`config.mk`:
```
export PLATFORM = asap7
export DESIGN_NAME = dmem_lsu
export DESIGN_NICKNAME = d
export VERILOG_FILES = /design/src/rtl/dmem_lsu.sv
export SDC_FILE = /design/constraint.sdc
export NUM_CORES = 1
export LEC_CHECK = 0
export BUFFER_PORTS_ARGS = -buffer_cell BUFx3_ASAP7_75t_R
export CELL_PAD_IN_SITES_DETAIL_PLACEMENT = 1
export CELL_PAD_IN_SITES_GLOBAL_PLACEMENT = 1
export CORE_MARGIN = 1
export CORE_UTILIZATION = 42
export CORNER = BC
export CTS_BUF_LIST = BUFx4_ASAP7_75t_R BUFx8_ASAP7_75t_R
export DETAILED_ROUTE_END_ITERATION = 7
export PLACE_DENSITY_LB_ADDON = 0.1
export RECOVER_POWER = 100
export SYNTH_ARGS = -nofsm -noshare
export SYNTH_HDL_FRONTEND = slang
export SYNTH_SLANG_ARGS = --single-unit
```
`constraint.sdc`:
```
# times in ps, capacitances in fF
create_clock -name clk_i -period 230 [get_ports clk_i]
set_clock_uncertainty 20 [all_clocks]
set_input_delay 46 -clock clk_i [delete_from_list [all_inputs] [get_ports clk_i]]
set_output_delay 46 -clock clk_i [all_outputs]
set_load 2 [all_outputs]
```
`src/rtl/dmem_lsu.sv`:
```
`default_nettype none
// ---------------------------------------------------------------------------
// dmem_lsu : RV32I load/store initiator between core MEM stage and dmem bus
// Rev 1.0
// ---------------------------------------------------------------------------
module dmem_lsu #(
  parameter int unsigned WIDTH = 32
) (
  input  logic               clk_i,
  input  logic               rst_ni,
  input  logic               req_valid_i,
  output logic               req_ready_o,
  input  logic               req_we_i,
  input  logic [2:0]         req_funct3_i,
  input  logic [WIDTH-1:0]   req_addr_i,
  input  logic [WIDTH-1:0]   req_wdata_i,
  output logic               rsp_valid_o,
  input  logic               rsp_ready_i,
  output logic [WIDTH-1:0]   rsp_rdata_o,
  output logic               rsp_err_o,
  output logic               mem_read_o,
  output logic               mem_write_o,
  output logic [WIDTH-3:0]   mem_addr_o,
  output logic [WIDTH-1:0]   mem_wdata_o,
  output logic [3:0]         mem_byteen_o,
  input  logic [WIDTH-1:0]   mem_rdata_i
);

  typedef enum logic [1:0] {
    S_IDLE   = 2'd0,
    S_ACCESS = 2'd1,
    S_RESP   = 2'd2
  } state_e;

  state_e             state_q;
  logic               we_q;
  logic [2:0]         funct3_q;
  logic [1:0]         lane_q;
  logic               req_ready_q;
  logic               rsp_valid_q;
  logic               rsp_err_q;
  logic [WIDTH-1:0]   rsp_rdata_q;
  logic               mem_read_q;
  logic               mem_write_q;
  logic [WIDTH-3:0]   mem_addr_q;
  logic [WIDTH-1:0]   mem_wdata_q;
  logic [3:0]         mem_byteen_q;

  logic               req_ok_d;
  logic [3:0]         byteen_d;
  logic [WIDTH-1:0]   wdata_d;
  logic [WIDTH-1:0]   load_d;
  logic [7:0]         ld_byte;
  logic [15:0]        ld_half;

  // Request decode: legality, alignment, lane enables and lane-replicated data
  always_comb begin
    req_ok_d = 1'b0;
    byteen_d = 4'b0000;
    wdata_d  = '0;
    case (req_funct3_i)
      3'b000: begin
        req_ok_d = 1'b1;
        byteen_d = 4'b0001 << req_addr_i[1:0];
        wdata_d  = {4{req_wdata_i[7:0]}};
      end
      3'b001: begin
        req_ok_d = ~req_addr_i[0];
        byteen_d = 4'b0011 << req_addr_i[1:0];
        wdata_d  = {2{req_wdata_i[15:0]}};
      end
      3'b010: begin
        req_ok_d = (req_addr_i[1:0] == 2'b00);
        byteen_d = 4'b1111;
        wdata_d  = req_wdata_i;
      end
      3'b100: begin
        req_ok_d = ~req_we_i;
        byteen_d = 4'b0001 << req_addr_i[1:0];
      end
      3'b101: begin
        req_ok_d = ~req_we_i & ~req_addr_i[0];
        byteen_d = 4'b0011 << req_addr_i[1:0];
      end
      default: req_ok_d = 1'b0;
    endcase
  end

  // Lane extraction of the word returned during ACCESS
  always_comb begin
    ld_byte = mem_rdata_i[7:0];
    case (lane_q)
      2'd0:    ld_byte = mem_rdata_i[7:0];
      2'd1:    ld_byte = mem_rdata_i[15:8];
      2'd2:    ld_byte = mem_rdata_i[23:16];
      default: ld_byte = mem_rdata_i[31:24];
    endcase
    ld_half = lane_q[1] ? mem_rdata_i[31:16] : mem_rdata_i[15:0];
    load_d  = mem_rdata_i;
    case (funct3_q)
      3'b000:  load_d = {{24{ld_byte[7]}}, ld_byte};
      3'b001:  load_d = {{16{ld_half[15]}}, ld_half};
      3'b100:  load_d = {24'h0, ld_byte};
      3'b101:  load_d = {16'h0, ld_half};
      default: load_d = mem_rdata_i;
    endcase
  end

  always_ff @(posedge clk_i or negedge rst_ni) begin
    if (!rst_ni) begin
      state_q      <= S_IDLE;
      we_q         <= 1'b0;
      funct3_q     <= 3'b000;
      lane_q       <= 2'b00;
      req_ready_q  <= 1'b1;
      rsp_valid_q  <= 1'b0;
      rsp_err_q    <= 1'b0;
      rsp_rdata_q  <= '0;
      mem_read_q   <= 1'b0;
      mem_write_q  <= 1'b0;
      mem_addr_q   <= '0;
      mem_wdata_q  <= '0;
      mem_byteen_q <= 4'b0000;
    end else begin
      case (state_q)
        S_IDLE: begin
          if (req_valid_i) begin
            we_q        <= req_we_i;
            funct3_q    <= req_funct3_i;
            lane_q      <= req_addr_i[1:0];
            req_ready_q <= 1'b0;
            if (req_ok_d) begin
              state_q      <= S_ACCESS;
              mem_addr_q   <= req_addr_i[WIDTH-1:2];
              mem_byteen_q <= byteen_d;
              mem_write_q  <= req_we_i;
              mem_read_q   <= ~req_we_i;
              mem_wdata_q  <= req_we_i ? wdata_d : '0;
            end else begin
              // Rejected requests never touch the bus
              state_q     <= S_RESP;
              rsp_valid_q <= 1'b1;
              rsp_err_q   <= 1'b1;
              rsp_rdata_q <= '0;
            end
          end
        end
        S_ACCESS: begin
          state_q      <= S_RESP;
          mem_read_q   <= 1'b0;
          mem_write_q  <= 1'b0;
          mem_addr_q   <= '0;
          mem_wdata_q  <= '0;
          mem_byteen_q <= 4'b0000;
          rsp_valid_q  <= 1'b1;
          rsp_err_q    <= 1'b0;
          rsp_rdata_q  <= we_q ? '0 : load_d;
        end
        S_RESP: begin
          if (rsp_ready_i) begin
            state_q     <= S_IDLE;
            rsp_valid_q <= 1'b0;
            rsp_err_q   <= 1'b0;
            rsp_rdata_q <= '0;
            req_ready_q <= 1'b1;
          end
        end
        default: state_q <= S_IDLE;
      endcase
    end
  end

  assign req_ready_o  = req_ready_q;
  assign rsp_valid_o  = rsp_valid_q;
  assign rsp_err_o    = rsp_err_q;
  assign rsp_rdata_o  = rsp_rdata_q;
  assign mem_read_o   = mem_read_q;
  assign mem_write_o  = mem_write_q;
  assign mem_addr_o   = mem_addr_q;
  assign mem_wdata_o  = mem_wdata_q;
  assign mem_byteen_o = mem_byteen_q;

endmodule
`default_nettype wire

```
==> results of run 1 <==
[path summary, 6_finish.rpt]
| path | slack [ps] | cells past startpoint | start | endpoint |
|---|---|---|---|---|
| max | 8 | 7 | lane_q[0] | rsp_rdata_o[0] |
| max in group asynchronous | 106 | 5 | rst_ni | rsp_rdata_o[24] |
| min | 2 | 4 | rsp_ready_i | state_q[1] |
| min reg2reg | 19 | 1 | mem_read_o | mem_read_o |
| min in group asynchronous | 7 | 4 | rst_ni | req_ready_o |
| max reg2reg | 8 | 7 | lane_q[0] | rsp_rdata_o[0] |
[sequential cells by signal (all words and copies together), names as in the netlist]
signal and cells:
state_q 2, mem_write_o 1, mem_byteen_o 4, mem_wdata_o 32, rsp_valid_o 1, req_ready_o 1
we_q 1, mem_read_o 1, rsp_err_o 1, rsp_rdata_o 32, mem_addr_o 30, funct3_q 3
lane_q 2
[through the flow]
stage	power [mW]	util [%]	instance area, um^2	cells	hold slack [ps]
after floorplan	1.67	-	91.0	736	0.208
after global placement	2.08	55.8	112	1033	18.2
after detailed placement	2.10	55.8	112	1033	18.2
after CTS	2.52	58.9	118	1110	0.0156
after global routing	2.53	58.1	116	1114	0.0245
final	2.44	58.1	116	1114	2.47
[worst max-delay path, delay by kind of cell (launching register included)]
| kind | cells | cell delay [ps] |
|---|---|---|
| buffers and inverters | 3 | 61 |
| DFF | 1 | 55 |
| AOI/OAI and AO/OA | 2 | 46 |
| and+or+nand+nor | 2 | 26 |
[report_power, final]
part / switching, mW / internal (mW) / total [mW]
clock: 0.259 / 0.151 / 0.410
combinational: 0.626 / 0.551 / 1.18
sequential: 0.0715 / 0.786 / 0.857
total: 0.957 / 1.49 / 2.44
[routing by layer]
layer  routed length, um  share of wire, %  up-vias
M7                     0                 0        -
M5                   134               5.3        0
M3                  1280                51      489
M4                   233               9.2      132
M2                   880                35     4136
M6                     0                 0        0
M1                     -                 -     2781
[kinds of logic after synthesis]
logic type | synth area share [%]
AO/OA/AOI/OAI | 23.8
AND/OR/NAND/NOR | 17.0
buffers and inverters | 10.1
flip-flops | 48.8
XOR/XNOR | 0.186
other | 0.0507
[final cells by class]
type                    instances  area share [%]
flip-flops and latches        111            36.2
multi-input cells             354            30.4
repair buffers                305            20.9
inverters                     113            4.25
well taps                     104            2.61
tie cells                     111            4.17
clock buffers                  11            1.09
clock inverters                 5           0.413
[cell usage in the layout (no fill, tap or decap), types with 8 or more instances in the layout]
cell	n
AO21x1	66
BUFx3	123
OAI21x1	9
TIEHIx1	111
BUFx4	9
AO32x1	42
OA211x2	13
AND2x2	41
AO221x1	9
NAND2x1	14
DFFASRHQNx1	111
AO22x1	9
AO21x2	22
AND3x1	66
BUFx2	178
AOI21x1	8
OR3x1	19
NOR2x1	12
INVx1	113
OR2x2	8
[repair_timing]
item,4_1_cts,5_1_grt
hold buffers,61,4
endpoints found under the setup margin,0,15
gates resized for setup,0,1
hold endpoints to repair,74,4
==> metrics.md, run 1 <==
| Metric | Value |
|---|---|
| Run status | completed |
| First-pass GRT wire length | between 3 and 4 mm |
| Unrepaired setup endpoints after global routing | false |
| Top cell by count, worst path | BUFx3 |
| Cell taking the most area after synthesis | DFFASRHQNx1 |
| Post-route setup TNS | 0 ps |
| Setup bufs post-CTS | 0 |
| Maximum buffer depth of the clock tree | 2 |
| Top post-synthesis cells by area | DFFASRHQNx1 49%, AND3x1 6.8%, AO21x1 6.7% |
| Yosys Warn Count | 1 |
| Post-synthesis sequential area ratio | just under 50% |
| Vias in the first global route | between 7,000 and 8,000 |
| Nets | roughly 1,100 |
| N_diodes | 0 |
| Final Max Tran Viols | 0 |
| M4 Use GR | roughly 3.3% |
| DR vias | between 7,000 and 8,000 |
| CP Data Arrival Time | about 240 ps |
| Flops & latches, synth | 111 |
| Crit-path max cell delay | between 50 and 60 ps |
| Period utilization | 96.4% |
| CP max-delay cell | DFFASRHQNx1 |
| Crit path max fanout | 15 |
| Num ports | about 210 |
| Die Ht | around 16 um |
| Share of cells above drive strength 1 | 41.1% |
| Reg area | between 40 and 50 um^2 |
| Count leader, synth | INVx1 |
| Root buf cell | BUFx4 |
| Worst slew pin tran | around 130 ps |
| # fillers | approximately 1,600 |
| Clock insertion delay at the later pin of the skew report | ~50 ps |
| Leak | 59.3 nW |
| H-tree depth | 3 |
| Drt first pass iters | 4 |
| GR Util All Layers | 11.4% |
| FP Rows | 52 |
| Area Overhead vs Synth | 35.0% |
| Die Width | approximately 16 um |
| CTS tree | built |
| DP Worst Slack | -4.22 ps |
| Share of async-settable or async-resettable flops after synthesis | between 90% and 100% |
| Max Fclk | between 4 and 5 GHz |
| Post-DR vias/cell | 6.77 |
| Final Hold Vio Count | 0 |
| PwrDens | approximately 21,000 nW/um^2 |
| Hpwl dp | approximately 1.9 mm |
| Port Buffers | roughly 210 |
| M2 GRT Util | about 24% |
| GRT Residual Overflow | 0 |
| Placer congestion estimate | 0.568 |
| Endpoints failing setup | 0 |
| Num CTS Buffers | 9 |
| Crit path time final | between 200 and 250 ps |
| Avg Inst Size Synth | about 0.14 um^2 |
| Startpoint types | register |
| VDD IR-drop max | approximately 5.7 mV |
| Clock sinks | around 110 |
| Commonest cells in the netlist | 113 x INVx1, 111 x DFFASRHQNx1, 67 x AND3x1, 66 x AO21x1, 42 x AO32x1 |
| # DRC | 0 |
| Crit-path cells | INVx1 -> BUFx3 -> AND2x2 -> BUFx3 -> NOR2x1 -> OA21x2 -> AO221x1 |
| Final ANT Viol Nets | 0 |
| Initial core utilization | 43.1% |
| Worst hold path type | primary input to register |
| Library cells used by synthesis | 30 |
| DRT Wirelength | approximately 2.5 mm |
| CP required | between 200 and 250 ps |
| Crit. End Element | register |
| Crit Path Class | register to register |
| Mapped Area | 86.2 um^2 |
| Core area | around 200 um^2 |
| Slew HR | about three fifths |
| Max cap viols | 0 |
| Yosys top cell area share | around half |
| Routing usage on M3 | roughly a quarter |
| Iter 0 DRT Violations | 195 |
| Fin worst setup slack | 8.27 ps |
| Clock-pin slew on the worst setup and hold paths | approximately 23 ps |
| Multi-input logic area | approximately 35 um^2 |
| Synth Flop Type | DFFASRHQNx1 |
| Largest net degree at the start of global routing | 38 |
| Die ar. | around 270 um^2 |
| Syn Inst Count | about 630 |
| Most Crowded Layer GR | M2 |
| Drt wl/cell | ~2.3 um |
Power figures use the tool's default switching activity.
==> run 2: changes to the inputs <==
Settings changed: GPL_TIMING_DRIVEN set to 0, MAX_ROUTING_LAYER set to M5.
==> run 2 against run 1 <==
Effect of this change: core utilization increased by 0.36 points; fmax is 0.51% lower; die area did not move; count of clock-buffer cells in the layout did not move; hold slack gained 0.78 ps; clock power barely moved; combinational power hardly changed; final cell count grew 1.3%; first-iteration DRC count is 6.2% lower; final area rose by 0.61%; sequential cell count did not move; sequential power decreased by 0.7%; critical path type unchanged; largest cell class unchanged.
==> metrics.md, run 2 (same netlist as run 1, synthesis figures left out) <==
| Metric | Value |
|---|---|
| Hpwl dp | 1.91 mm (was 1.90 mm) |
| Crit path time final | 223 ps (was 222 ps) |
| Drt wl/cell | 2.21 um (was 2.27 um) |
| Psw | 960 uW (was 957 uW) |
| Clock sinks | 111 (unchanged) |
| Clock-pin slew on the worst setup and hold paths | 25 ps (was 23 ps) |
| PwrDens | 21,000 nW/um^2 (about the same) |
| Switching share of power | 39.1% (was 39.2%) |
| Placed inst area | 112 um^2 (about the same) |
| Crit. End Element | register (unchanged) |
| Die Ht | 16.3 um (unchanged) |
| Clk pwr share | 16.6% (was 16.8%) |
| # DRC | 0 (unchanged) |
| Crit path max fanout | 10 (was 15) |
| Num ports | 207 (unchanged) |
| Hold Path Stages | 3 (was 4) |
| GR Util All Layers | 14.8% (was 11.4%) |
| Worst Reg-to-Reg Cells | 6 (was 7) |
| Placer congestion estimate | 0.635 (was 0.568) |
| Iter 0 DRT Violations | 183 (was 195) |
| Die ar. | 267 um^2 (unchanged) |
| H-tree depth | 3 (unchanged) |
| Reg2reg setup slack | 7 ps (was 8 ps) |
| Maximum buffer depth of the clock tree | 2 (unchanged) |
| VDD IR-drop max | 4.82 mV (was 5.72 mV) |
| CTS tree | built (unchanged) |
| Non-filler cells, final | 1,129 (was 1,114) |
| Worst r2r src | lane_q[0] (unchanged) |
| Endpoints failing setup | 0 (unchanged) |
| Share of cells above drive strength 1 | 42.0% (was 41.1%) |
| Nets | 1,124 (was 1,109) |
| WHS Endpoint | rsp_rdata_o[14] (was state_q[1]) |
| Final ANT Viol Nets | 0 (unchanged) |
| Fin area | 117 um^2 (was 116 um^2) |
| CP required | 247 ps (was 248 ps) |
| N_diodes | 0 (unchanged) |
| Worst hold path type | primary input to register (unchanged) |
| Startpoint types | register (unchanged) |
| Vias in the first global route | 7,484 (was 7,527) |
| Seq pwr share | 34.7% (was 35.1%) |
| Period utilization | 96.9% (was 96.4%) |
| Most common cell after layout, fill and taps aside | BUFx2 (unchanged) |
| Core area | 200 um^2 (unchanged) |
| Crit Path Class | register to register (unchanged) |
| Die Width | 16.3 um (unchanged) |
| Max cap viols | 0 (unchanged) |
| Initial core utilization | 43.1% (unchanged) |
| Drt first pass iters | 4 (unchanged) |
| First-pass GRT wire length | 3.85 mm (was 3.87 mm) |
| Num CTS Buffers | 9 (unchanged) |
| DR vias | 7,518 (was 7,538) |
| Root buf cell | BUFx4 (unchanged) |
| Post-DR vias/cell | 6.66 (was 6.77) |
| DRT Wirelength | 2.49 mm (was 2.53 mm) |
| Final Hold Vio Count | 0 (unchanged) |
| Slew HR | 37.5% (was 58.2%) |
| Final Max Tran Viols | 0 (unchanged) |
| Worst slew pin tran | 200 ps (was 134 ps) |
| Leak | 59.7 nW (was 59.3 nW) |
| Clock insertion delay at the later pin of the skew report | 49 ps (was 50 ps) |
| Most frequent cells in the layout | 211 x BUFx2, 111 x INVx1, 111 x DFFASRHQNx1, 111 x TIEHIx1, 107 x BUFx3 (was 178 x BUFx2, 123 x BUFx3, 113 x INVx1) |
| Hold Crit Start | mem_rdata_i[14] (was rsp_ready_i) |
| Run status | completed (unchanged) |
| Int Power | 1.50 mW (was 1.49 mW) |
| Area Overhead vs Synth | 35.8% (was 35.0%) |
| CP Data Arrival Time | 240 ps (was 239 ps) |
| Largest net degree at the start of global routing | 59 (was 38) |
| FP Rows | 52 (unchanged) |
| Max Fclk | 4.49 GHz (was 4.51 GHz) |
| Comb pwr share | 48.8% (was 48.1%) |
| GRT Residual Overflow | 0 (unchanged) |
| Port Buffers | 204 (was 206) |
| Unrepaired setup endpoints after global routing | false (unchanged) |
| Hold WS | 3.25 ps (was 2.47 ps) |
| Placed insts | 1,045 (was 1,033) |
| Post-route setup TNS | 0 ps (unchanged) |
| Reg-to-reg endpoint | rsp_rdata_o[23] (was rsp_rdata_o[0]) |
run 2: changes by cell type in the layout (fill, tap and decap cells not counted), sizes merged:
cell	previous run	this run
BUF	316	331
run 2: critical path, stage by stage (launching register included):
cell and delay, ps:
DFFASRHQNx1 55, INVx2 18, AO211x2 27, AND5x2 36, BUFx3 22, OR3x1 14
AO32x1 18
run 2: worst max-delay path by stage:
stage / startpoint / to / slack (ps) / depth (start not counted)
after detailed placement: req_addr_i[0] / mem_wdata_o[2] / -14 / 8
final: lane_q[0] / rsp_rdata_o[23] / 7 / 6
after global placement: req_funct3_i[2] / mem_wdata_o[5] / -13 / 8
after CTS: lane_q[0] / rsp_rdata_o[24] / 3 / 6
after global routing: funct3_q[1] / rsp_rdata_o[23] / 1 / 6
after floorplan: req_funct3_i[0] / mem_addr_o[21] / 5 / 8
run 2: through the flow:
| step | setup slack [ps] | utilization (%) | power (mW) |
|---|---|---|---|
| floorplan | 4.93 | - | 1.67 |
| global placement | -13.3 | 55.9 | 2.08 |
| detailed placement | -14.4 | 56.1 | 2.10 |
| CTS | 2.61 | 59.3 | 2.53 |
| global route | 1.27 | 58.5 | 2.54 |
| finish | 7.14 | 58.5 | 2.45 |
run 2: final cells by class:
cell class	instances	area [um^2]
Sequential cell	111	42.1
Buffer	47	3.65
Tap cell	104	3.03
Multi-Input combinational cell	354	35.4
Clock buffer	11	1.27
Clock inverter	5	0.481
Inverter	113	4.97
Tie cell	111	4.86
Fill cell	1605	83.1
Timing Repair Buffer	273	21.4
run 2: repair_timing:
item	in CTS	in global routing
pin swaps	0	0
setup buffers	1	1
hold buffers	62	4
endpoints found under the setup margin	11	11
hold endpoints to repair	83	13
gates resized for setup	2	1
run 2: power by group through the flow:
stage / clock (mW) / sequential (mW) / combinational, mW
2_1_floorplan: 0 / 0.861 / 0.813
3_3_place_gp: 0 / 0.868 / 1.21
3_5_place_dp: 0 / 0.871 / 1.23
4_1_cts: 0.414 / 0.853 / 1.27
5_1_grt: 0.430 / 0.860 / 1.25
6_report: 0.407 / 0.851 / 1.20
run 2: per-layer routing:
metal	GRT usage [%]	up-vias	wire length, um
M1	-	2811	-
M2	24.1	4123	890
M3	24.0	457	1260
M4	2.83	127	194
M5	4.38	0	142
M6	-	0	0
M7	-	-	0
==> run 3: changes to the inputs <==
Clock period 230 ps to 220 ps, I/O delays scaled along.
==> run 3 against run 2 <==
Effect of this change: final area grew 2.0%; sequential share of layout area shrank 0.70 points; sequential cell count is the same; worst setup slack lost 4.9 ps; first-iteration DRC count grew 20%; largest cell class unchanged; highest routed layer unchanged; total power grew 6.1%; core utilization grew 1.2 points; wire length grew 1.7%.
==> metrics.md, run 3 (same netlist as run 1, synthesis figures left out) <==
| Metric | Value |
|---|---|
| CP Data Arrival Time | 235 ps (was 240 ps) |
| Final Hold Vio Count | 0 (unchanged) |
| Vias in the first global route | 7,603 (was 7,484) |
| VDD IR-drop max | 5.08 mV (was 4.82 mV) |
| Placer congestion estimate | 0.621 (was 0.635) |
| Worst Reg-to-Reg Cells | 6 (unchanged) |
| Final Max Tran Viols | 0 (unchanged) |
| Largest net degree at the start of global routing | 57 (was 59) |
| Crit path time final | 218 ps (was 223 ps) |
| Final ANT Viol Nets | 0 (unchanged) |
| Hpwl dp | 1.93 mm (was 1.91 mm) |
| DR vias | 7,561 (was 7,518) |
| Nets | 1,138 (was 1,124) |
| Crit-path max cell delay | 55 ps (about the same) |
| First-pass GRT wire length | 3.91 mm (was 3.85 mm) |
| Slew HR | 76.0% (was 37.5%) |
| # DRC | 0 (unchanged) |
| FP Rows | 52 (unchanged) |
| Iter 0 DRT Violations | 219 (was 183) |
| Clock insertion delay at the later pin of the skew report | 50 ps (was 49 ps) |
| CP max-delay cell | DFFASRHQNx1 (unchanged) |
| Drt first pass iters | 4 (unchanged) |
| Leak | 61.9 nW (was 59.7 nW) |
| Post-DR vias/cell | 6.62 (was 6.66) |
| Post-route setup TNS | 0 ps (unchanged) |
| Crit path max fanout | 8 (was 10) |
| Die Ht | 16.3 um (unchanged) |
| Area Overhead vs Synth | 38.5% (was 35.8%) |
| Crit-path cells | INVx2 -> AO211x2 -> AND5x2 -> BUFx6f -> OR3x1 -> AO32x1 (was INVx2 -> AO211x2 -> AND5x2 -> BUFx3 -> OR3x1 -> AO32x1) |
| Placed insts | 1,046 (was 1,045) |
| GRT Residual Overflow | 0 (unchanged) |
| CTS tree | built (unchanged) |
| Run status | completed (unchanged) |
| Drt wl/cell | 2.22 um (was 2.21 um) |
| Num ports | 207 (unchanged) |
| Reg2reg setup slack | 2 ps (was 7 ps) |
| Endpoints failing setup | 0 (unchanged) |
| Worst slew pin tran | 76.9 ps (was 200 ps) |
| Port Buffers | 204 (unchanged) |
| Worst hold path type | primary input to async pin (was primary input to register) |
| Worst r2r src | lane_q[0] (unchanged) |
| Most common cell after layout, fill and taps aside | BUFx2 (unchanged) |
| CP required | 237 ps (was 247 ps) |
| Initial core utilization | 43.1% (unchanged) |
| Startpoint types | register (unchanged) |
| Core area | 200 um^2 (unchanged) |
| Period utilization | 99.0% (was 96.9%) |
| Total power | 2.61 mW (was 2.45 mW) |
| Reg-to-reg endpoint | rsp_rdata_o[28] (was rsp_rdata_o[23]) |
| DRT Wirelength | 2.53 mm (was 2.49 mm) |
| Crit Path Class | register to register (unchanged) |
| Clock-pin slew on the worst setup and hold paths | 25 ps (about the same) |
| Max Fclk | 4.59 GHz (was 4.49 GHz) |
| Num CTS Buffers | 9 (unchanged) |
| Most frequent cells in the layout | 210 x BUFx2, 115 x BUFx3, 111 x DFFASRHQNx1, 111 x TIEHIx1, 109 x INVx1 (was 211 x BUFx2, 111 x INVx1, 111 x DFFASRHQNx1, 111 x TIEHIx1, 107 x BUFx3) |
| Max cap viols | 0 (unchanged) |
| Critical path buffer and inverter count | 2 (unchanged) |
| N_diodes | 0 (unchanged) |
| Share of cells above drive strength 1 | 43.0% (was 42.0%) |
| Clock sinks | 111 (unchanged) |
| H-tree depth | 3 (unchanged) |
| PwrDens | 21,800 nW/um^2 (was 21,000 nW/um^2) |
| Fin area | 119 um^2 (was 117 um^2) |
| GR Util All Layers | 15.0% (was 14.8%) |
| Unrepaired setup endpoints after global routing | true (was false) |
| Top cell family by delay on the critical path | flip-flops (unchanged) |
| Root buf cell | BUFx4 (unchanged) |
| Maximum buffer depth of the clock tree | 2 (unchanged) |
| Non-filler cells, final | 1,143 (was 1,129) |
| Die ar. | 267 um^2 (unchanged) |
| Crit. End Element | register (unchanged) |
| Placed inst area | 113 um^2 (was 112 um^2) |
| Die Width | 16.3 um (unchanged) |
==> run 3: repair_timing <==
action	in CTS	in global routing
endpoints found under the setup margin	11	75
resized for setup	2	10
setup buffers	4	2
hold buffers	71	4
hold endpoints to repair	123	4
pin swaps	0	1
gates cloned	0	1
==> run 3: final cells by class <==
cell class | count | area, um^2
clock inverters | 5 | 0.685
plain buffers | 46 | 4.01
tie cells | 111 | 4.86
flip-flops and latches | 111 | 42.1
multi-input cells | 354 | 35.4
repair buffers | 288 | 23.1
clock buffers | 11 | 1.27
well taps | 104 | 3.03
inverters | 113 | 5.00
fillers | 1627 | 80.7
==> run 3: per-layer routing <==
metal	vias up	GRT usage [%]	wire, um
M1	2839	-	-
M2	4152	24.2	916
M3	440	24.7	1300
M4	130	3.13	193
M5	0	4.03	126
M6	0	-	0
M7	-	-	0
==> run 3: per-stage QoR <==
step	hold slack [ps]	setup WS (ps)	util, %
floorplan	-1.79	-0.328	-
global placement	18.3	-21.3	56.0
detailed placement	18.9	-24.1	56.3
CTS	0.121	0.690	60.1
global route	0.0462	-3.35	59.7
finish	2.34	2.21	59.7
==> run 3: worst max-delay path by stage <==
| stage | slack (ps) | cells past startpoint | to | start |
|---|---|---|---|---|
| 2_1_floorplan | -0.3 | 8 | mem_addr_o[21] | req_funct3_i[0] |
| 5_1_grt | -3 | 6 | rsp_rdata_o[25] | lane_q[0] |
| 6_report | 2 | 6 | rsp_rdata_o[28] | lane_q[0] |
| 3_5_place_dp | -24 | 8 | mem_wdata_o[2] | req_addr_i[0] |
| 3_3_place_gp | -21 | 8 | mem_wdata_o[4] | req_addr_i[0] |
| 4_1_cts | 0.7 | 6 | rsp_rdata_o[25] | lane_q[0] |
==> run 3: power breakdown <==
| group | total (mW) | internal (mW) | switching, mW |
|---|---|---|---|
| clock | 0.424 | 0.157 | 0.266 |
| combinational | 1.29 | 0.612 | 0.682 |
| sequential | 0.888 | 0.821 | 0.0663 |
| total | 2.61 | 1.59 | 1.01 |
==> run 3: worst min-delay path: cells and delay by family <==
kind	cells	cell delay, ps
buffers and inverters	4	55
